==> src/rtl/instr_issue_unit.sv <==
// In-order instruction issue unit: a small FIFO feeding a hazard-checked,
// bubble-inserting issue stage, with a two-cycle-delayed operand stream.
module instr_issue_unit #(
  parameter int         FIFO_DEPTH   = 4,
  parameter logic [7:0] BUBBLE_INSTR = 8'hC0
) (
  input  logic        clk,
  input  logic        reset,
  input  logic        in_valid,
  output logic        in_ready,
  input  logic [7:0]  in_instr,
  input  logic [7:0]  in_data,
  output logic [7:0]  instr_out,
  output logic [7:0]  data_out,
  output logic        bubble_out,
  output logic [15:0] stall_count
);

  localparam int AW = (FIFO_DEPTH > 1) ? $clog2(FIFO_DEPTH) : 1;
  localparam int CW = AW + 1;

  logic [7:0]    mem_i_q [FIFO_DEPTH];
  logic [7:0]    mem_d_q [FIFO_DEPTH];
  logic [AW-1:0] wr_ptr_q, wr_ptr_d;
  logic [AW-1:0] rd_ptr_q, rd_ptr_d;
  logic [CW-1:0] count_q, count_d;

  // history index 0 = instruction currently on instr_out (distance 1)
  logic [2:0]      hw_q, hw_d;
  logic [2:0][2:0] hdst_q, hdst_d;

  logic [7:0]  instr_out_q, instr_out_d;
  logic        bubble_out_q, bubble_out_d;
  logic [15:0] stall_q, stall_d;
  logic [7:0]  d1_q, d1_d;
  logic [7:0]  d2_q, d2_d;
  logic [7:0]  data_out_q, data_out_d;

  logic [7:0] head_i;
  logic [7:0] head_d;
  logic       has_head;
  logic       reads;
  logic       hz_rd;
  logic       hz_rt;
  logic       hazard;
  logic       push;
  logic       pop;

  assign in_ready    = !reset && (count_q < CW'(FIFO_DEPTH));
  assign instr_out   = instr_out_q;
  assign bubble_out  = bubble_out_q;
  assign stall_count = stall_q;
  assign data_out    = data_out_q;

  // Hazard detection on the FIFO head and next-state computation
  always_comb begin
    head_i   = mem_i_q[rd_ptr_q];
    head_d   = mem_d_q[rd_ptr_q];
    has_head = (count_q != '0);
    reads    = ~head_i[7];
    hz_rd    = (hw_q[0] && hdst_q[0] == head_i[2:0]) ||
               (hw_q[1] && hdst_q[1] == head_i[2:0]) ||
               (hw_q[2] && hdst_q[2] == head_i[2:0]);
    hz_rt    = (hw_q[0] && hdst_q[0] == head_i[5:3]) ||
               (hw_q[1] && hdst_q[1] == head_i[5:3]);
    hazard   = reads && (hz_rd || hz_rt);
    pop      = has_head && !hazard;
    push     = in_valid && in_ready;

    wr_ptr_d = push ? wr_ptr_q + AW'(1) : wr_ptr_q;
    rd_ptr_d = pop  ? rd_ptr_q + AW'(1) : rd_ptr_q;
    count_d  = count_q + CW'(push) - CW'(pop);

    instr_out_d  = pop ? head_i : BUBBLE_INSTR;
    bubble_out_d = !pop;

    stall_d = stall_q;
    if (has_head && hazard && stall_q != 16'hFFFF)
      stall_d = stall_q + 16'd1;

    hw_d   = {hw_q[1:0], pop && head_i[7:6] != 2'b10};
    hdst_d = {hdst_q[1:0], pop ? head_i[2:0] : 3'b000};

    d1_d       = (pop && head_i[7:6] == 2'b10) ? head_d : 8'h00;
    d2_d       = d1_q;
    data_out_d = d2_q;
  end

  // FIFO storage; contents are don't-care while empty
  always_ff @(posedge clk) begin
    if (push) begin
      mem_i_q[wr_ptr_q] <= in_instr;
      mem_d_q[wr_ptr_q] <= in_data;
    end
  end

  // Control state, history, delay line and registered outputs
  always_ff @(posedge clk or posedge reset) begin
    if (reset) begin
      wr_ptr_q     <= '0;
      rd_ptr_q     <= '0;
      count_q      <= '0;
      hw_q         <= '0;
      hdst_q       <= '0;
      instr_out_q  <= BUBBLE_INSTR;
      bubble_out_q <= 1'b1;
      stall_q      <= '0;
      d1_q         <= '0;
      d2_q         <= '0;
      data_out_q   <= '0;
    end else begin
      wr_ptr_q     <= wr_ptr_d;
      rd_ptr_q     <= rd_ptr_d;
      count_q      <= count_d;
      hw_q         <= hw_d;
      hdst_q       <= hdst_d;
      instr_out_q  <= instr_out_d;
      bubble_out_q <= bubble_out_d;
      stall_q      <= stall_d;
      d1_q         <= d1_d;
      d2_q         <= d2_d;
      data_out_q   <= data_out_d;
    end
  end

endmodule

==> config.mk <==
export PLATFORM = asap7
export DESIGN_NAME = instr_issue_unit
export DESIGN_NICKNAME = d
export VERILOG_FILES = /design/src/rtl/instr_issue_unit.sv
export SDC_FILE = /design/constraint.sdc
export NUM_CORES = 1
export LEC_CHECK = 0
export ABC_AREA = 1
export BUFFER_PORTS_ARGS = -buffer_cell BUFx2_ASAP7_75t_R
export CORE_MARGIN = 1.5
export CORE_UTILIZATION = 40
export CORNER = WC
export CTS_BUF_LIST = BUFx4_ASAP7_75t_R BUFx8_ASAP7_75t_R BUFx16f_ASAP7_75t_R
export DETAILED_ROUTE_END_ITERATION = 8
export GPL_ROUTABILITY_DRIVEN = 0
export HOLD_SLACK_MARGIN = 5.0
export SYNTH_ARGS = -nofsm -noshare
export SYNTH_HDL_FRONTEND = slang
export SYNTH_SLANG_ARGS = --single-unit
export TNS_END_PERCENT = 30
==> constraint.sdc <==
# times in ps, capacitances in fF
create_clock -name clk -period 970 [get_ports clk]
set_input_delay 97 -clock clk [delete_from_list [all_inputs] [get_ports clk]]
set_output_delay 97 -clock clk [all_outputs]
set_load 2 [all_outputs]
* After elaboration in Yosys (flattened, before gate mapping)
Memories as Yosys holds them, arrays and structs flattened.
Cells that the tools add are included.
** Storage, ports and cells
- Bits in registers :: 68
- Memory bits (writable) :: 64
- Bits of input ports :: 19
- Output and inout port bits :: 34
- Logic and storage cells :: 56
- Memories :: 2
** Cells by class
- $add $sub $neg :: 5
- Order comparisons :: 1
- Equal/unequal tests :: 8
- Multiplexer cells :: 5
- Bitwise logic cells :: 1
- Reductions and logical operators :: 21
** Memory list
- mem_d_q :: depth 4, width 8, rd ports 1, clocked after memory_dff 0, write ports 1, RTL line 23 : logic [7:0] mem_d_q [FIFO_DEPTH];
- mem_i_q :: depth 4, width 8, rd ports 1, clocked after memory_dff 0, write ports 1, RTL line 22 : logic [7:0] mem_i_q [FIFO_DEPTH];
** Operator list (number)
- 16-bit by 1-bit adder with 16-bit output, second input constant :: 1
- 8-bit two-way mux :: 2
- 16-bit != test, second input constant :: 1
- 3-bit equality test :: 5
- 1-bit logical AND :: 13
- 2-bit by 1-bit adder with 2-bit output, second input constant :: 2
- 1-bit logical OR :: 4
- 3-bit by 1-bit adder with 3-bit output :: 1
- 1-bit zero test :: 3
- 3-bit < comparator, second input constant :: 1
- 3-bit two-way mux :: 1
- 3-bit nonzero test :: 1
- 3-bit by 1-bit subtractor with 3-bit output :: 1
- 2-bit equality test, second input constant :: 1
- 1-bit two-way mux :: 2
- 2-bit != test, second input constant :: 1
- 1-bit inverter :: 1

* Longest topological paths before layout
An unclocked memory read counts as a cell.
- Word-level depth :: 11
- Mapped depth :: 17
- Mapped depth without buffers :: 16

* Least setup slack after synthesis
OpenSTA, ideal clock, no wires.
- Path kind :: input to register
- Start point :: input port reset
- End point :: memory mem_i_q[2][2]
- Library setup time :: 28.3 ps
- Arrival :: 794.0 ps
- Required time :: 941.7 ps
- Slack :: 147.7 ps
- Stages :: 7
- Buffers on the path :: 1
- Path through :: INVx1 -> AND3x1 -> INVx1 -> OR3x1 -> BUFx2 -> NAND2x1 -> OA21x2
** Between the ends
- Longest elaborated chain between the ends :: 5
** RTL lines
- start: declaration :: RTL line 8 : input logic reset,
- 1-bit zero test (no line)
- 1-bit logical AND :: RTL line 49 : assign in_ready = !reset && (count_q < CW'(FIFO_DEPTH));
- 1-bit logical AND :: RTL line 68 : push = in_valid && in_ready;
- 1-bit two-way mux :: RTL line 91 : if (push) begin
- 1-bit two-way mux (not written as such) :: RTL line 92 : mem_i_q[wr_ptr_q] <= in_instr;
- end: declaration :: RTL line 22
No other way between the ends.

* Worst setup path after layout
- Start point :: register rd_ptr_q[0]
- End point :: register stall_q[0], in the netlist stall_count[0]
** Between the ends
- Longest elaborated chain between the ends :: 9
- Elaborated cells on any way between the ends :: 19
- Those cells by class :: 5 x eq/ne; 1 x bitwise; 12 x reduce/logical; 1 x memory
** RTL lines
- start: declaration :: RTL line 25 : logic [AW-1:0] rd_ptr_q, rd_ptr_d;
- start signal: assignment :: RTL line 113 : rd_ptr_q <= rd_ptr_d;
- memory 4 x 8 bit *
- 3-bit equality test, on equally long branches :: RTL line 61, 62
- 1-bit logical AND, on equally long branches :: RTL line 61, 62
- 1-bit logical OR :: RTL line 61 : hz_rd = (hw_q[0] && hdst_q[0] == head_i[2:0]) ||
- 1-bit logical OR :: RTL line 62 : (hw_q[1] && hdst_q[1] == head_i[2:0]) ||
- 1-bit logical OR :: RTL line 66 : hazard = reads && (hz_rd || hz_rt);
- 1-bit logical AND * :: RTL line 66
- 1-bit logical AND * (2 in series) :: RTL line 78 : if (has_head && hazard && stall_q != 16'hFFFF)
- end signal: assignment :: RTL line 119 : stall_q <= stall_d;
- end: declaration :: RTL line 34 : logic [15:0] stall_q, stall_d;
Mark *: on every way between the ends. The rest lies on a longest branch, timed or not.
A chain may end at the register's enable or synchronous reset.

==> flow_metrics.env <==
export IMPL_placeableCoreArea_um2=225
export IMPL_r2r_start="rd_ptr_q[0]"
export IMPL_fin_cells=930
export IMPL_cts_post_setup_buffers_inserted=0
export IMPL_yosys_register_bits=129
export IMPL_post_route_worst_setup_slack_ps=204
export IMPL_route_vias_total=5673
export IMPL_worst_slew_pin_slew_ps=254
export IMPL_avgRoutedWirePerCell_um=1.72
export IMPL_hold_violations=0
export IMPL_fp_dieArea_um2=332
export IMPL_hpwl_um=1100
export IMPL_run_status="finished, final reports clean"
export IMPL_ys_seq_area_share_pct=46.7
export IMPL_groute_usage_overall_pct=6.19
export IMPL_place_worst_setup_slack_ps=211
export IMPL_max_clock_path_buffers=2
export IMPL_viasPerCell=6.10
export IMPL_leakage_power_of_the_design_nw=1100
export IMPL_setup_worst_path_class="reg2reg"
export IMPL_cts_tree="done"
export IMPL_critical_path_startpoint="rd_ptr_q[0]"
export IMPL_design_area_um2=109
export IMPL_post_synth_main_area_contributors="DFFASRHQNx1_ASAP7_75t_R (27%), DFFHQNx1_ASAP7_75t_R (20%), NOR2x1_ASAP7_75t_R (8.2%), OAI21x1_ASAP7_75t_R (7.6%), AO21x1_ASAP7_75t_R (5.9%)"
export IMPL_timing_critical_path_required_ps=1091
export IMPL_global_route_overflow_total=0
export IMPL_grt_start_max_net_pins=39
export IMPL_clock_latency_ps=157
export IMPL_final_antenna_net_count=0
export IMPL_synth_top_area_cell="DFFASRHQNx1_ASAP7_75t_R"
export IMPL_postSynth_topFlopCell="DFFASRHQNx1_ASAP7_75t_R"
export IMPL_max_cap_viol_count=0
export IMPL_synth_avg_cell_area_um2=0.141
export IMPL_swShare_pct=38.9
export IMPL_floorplan_die_height_um=18.2
export IMPL_rsz0062_at_grt="false"
export IMPL_post_cts_resized_instances=0
export IMPL_start_util_pct=41.1
export IMPL_finalPower_w=0.000742
export IMPL_placement_cell_area_um2=99.5
export IMPL_synth_area_um2=92.6
export IMPL_globalRoute_busiestLayer="M2"
export IMPL_final_max_slew_viol_count=0
export IMPL_p_seq_share_pct=31.9
export IMPL_ir_drop_mv=2.04
export IMPL_globalRoutem4Util_pct=1.90
export IMPL_cts_buffers=17
export IMPL_detail_route_first_pass_iterations=2
export IMPL_post_route_min_period_ps=766
export IMPL_grt_pass1_vias=5362
export IMPL_cts_root_buf="BUFx4_ASAP7_75t_R"
export IMPL_kind_of_end_point_of_the_critical_path="flip-flop"
export IMPL_min_from="in_instr[2]"
export IMPL_cts_htree_levels=4
export IMPL_power_share_combinational_pct=46.4
export IMPL_finalSetupViolCount=0
export IMPL_post_synth_top_cells="INVx1_ASAP7_75t_R (97), NOR2x1_ASAP7_75t_R (87), DFFASRHQNx1_ASAP7_75t_R (65)"
export IMPL_core_rowCount=55
export IMPL_max_freq_mhz=1310
export IMPL_fin_crit_sh_pct=79.0
export IMPL_internal_power_w=0.000452
export IMPL_route_final_wire_length_um=1600
export IMPL_diodes=0
export IMPL_synth_cell_types=33
export IMPL_drcViolationCount=0
export IMPL_synth_largest_type_area_fraction_pct=26.6
export IMPL_layout_drive_gt1_share_pct=26.3
export IMPL_grt_m3_usage_pct=11.5
export IMPL_timing_setup_tns_ps=0
export IMPL_finalNetCount=827
export IMPL_cellPowerDensity_nw_per_um2=6820
export IMPL_placedCellCount=860
export IMPL_drt_iter0_markers=109
export IMPL_flow_area_growth_from_synthesis_pct=17.4
export IMPL_cp_max_fo=27
export IMPL_yosys_warnings=1
export IMPL_clkSlewWorstSetupHoldPaths_ps=21
export IMPL_first_pass_grt_wire_length_um=2640
export IMPL_dieWidth_um=18.2
export IMPL_m2_track_demand_over_resource_in_global_routing_pct=15.3
export IMPL_timing_slew_headroom_pct=20.5
export IMPL_count_of_mapped_cells_out_of_synthesis=658
export IMPL_boundaryPins=53
export IMPL_min_delay_path_class="in2reg"
export IMPL_clkPwrFrac_pct=21.7
export IMPL_clock_skew_final_ps=11.1
export IMPL_critPathLaunchType="flip-flop"
export IMPL_postSynth_asyncResetShare_pct=50.4
export IMPL_yosysMostFrequentCell="INVx1_ASAP7_75t_R"
export IMPL_place_port_buffers=52
export IMPL_clock_tree_sinks=129
export IMPL_cp_arrival_ps=887
export IMPL_p_switching_w=0.000289
## power groups by stage
stage	sequential (W)	combinational (W)	clock, W
2_1_floorplan	0.000236	0.000325	0
3_3_place_gp	0.000239	0.000341	0
3_5_place_dp	0.000240	0.000344	0
4_1_cts	0.000237	0.000347	0.000163
5_1_grt	0.000240	0.000365	0.000168
6_report	0.000237	0.000344	0.000161
## cell type report
| class | instances | area (um2) |
|---|---|---|
| Tap cell | 110 | 3.21 |
| Sequential cell | 129 | 43.3 |
| Fill cell | 1181 | 117 |
| Timing Repair Buffer | 97 | 7.10 |
| Inverter | 103 | 4.74 |
| Clock buffer | 19 | 5.44 |
| Tie cell | 65 | 2.84 |
| Clock inverter | 13 | 1.08 |
| Multi-Input combinational cell | 394 | 41.1 |
## worst paths after layout
kind | depth (start not counted) | end | slack (ps)
worst max-delay path | 12 | stall_count[0] | 204
worst min-delay path | 3 | mem_i_q[0][2] | 10
worst max register to register | 12 | stall_count[0] | 204
worst min register to register | 1 | d2_q[5] | 58
max in group asynchronous | 5 | d1_q[5] | 720
min in group asynchronous | 4 | stall_count[13] | 27
## per-stage QoR
step	utilization (%)	hold slack, ps
final	48.3	9.58
after global routing	48.3	5.29
after CTS	48.2	5.04
after detailed placement	44.2	67.7
after global placement	44.2	67.4
after floorplan	-	67.2
## worst max-delay path: stages (launching register included)
cell                     delay [ps]
DFFASRHQNx1_ASAP7_75t_R         111
BUFx2_ASAP7_75t_R               135
OAI21x1_ASAP7_75t_R              46
NOR2x1_ASAP7_75t_R               34
NOR2x1_ASAP7_75t_R               37
XOR2x2_ASAP7_75t_R               51
NAND3x1_ASAP7_75t_R              29
AOI21x1_ASAP7_75t_R              25
INVx1_ASAP7_75t_R                20
AOI21x1_ASAP7_75t_R              33
NAND2x2_ASAP7_75t_R              85
NOR2x2_ASAP7_75t_R               56
XOR2x2_ASAP7_75t_R               59
## placed cells by master (no fill, tap or decap), drive strengths merged
cell / count
OR3: 2
DFFHQN: 64
XOR2: 24
OA22: 1
DFFASRHQN: 65
OAI21: 60
AND4: 1
FA: 1
INV: 116
TIEHI: 65
NAND2: 58
AOI21: 30
AND2: 8
MAJ: 1
XNOR2: 3
AND3: 10
OR2: 1
NAND3: 5
BUF: 116
AO21: 63
NOR2: 91
OA21: 32
NOR3: 3
## cell families after synthesis
group,synth area share (%)
compound gates,21.0
fa+ha+maj,0.362
xor+xnor,4.71
simple gates,18.3
other cells,0.0472
buf+inv,8.86
flops,46.7
## state kept, by name, summed over array words and instances (netlist names)
name	count
bubble_out	1
count_q	3
d1_q	8
d2_q	8
data_out	8
hdst_d	3
hdst_q	3
hw_q	3
instr_out	8
mem_d_q	32
mem_i_q	32
rd_ptr_q	2
stall_count	16
wr_ptr_q	2
## metal layers
layer / up-vias / wire length [um]
M4: 38 / 112
M1: 2290 / -
M5: 0 / 32
M3: 222 / 750
M2: 3123 / 699
M6: 0 / 0
M7: - / 0
## repair_timing
| item | CTS | global route |
|---|---|---|
| hold buffers | 36 | 2 |
| endpoints found under the hold margin | 81 | 2 |
| endpoints found under the setup margin | 0 | 0 |
No activity file was read; power rests on OpenSTA's default activity.
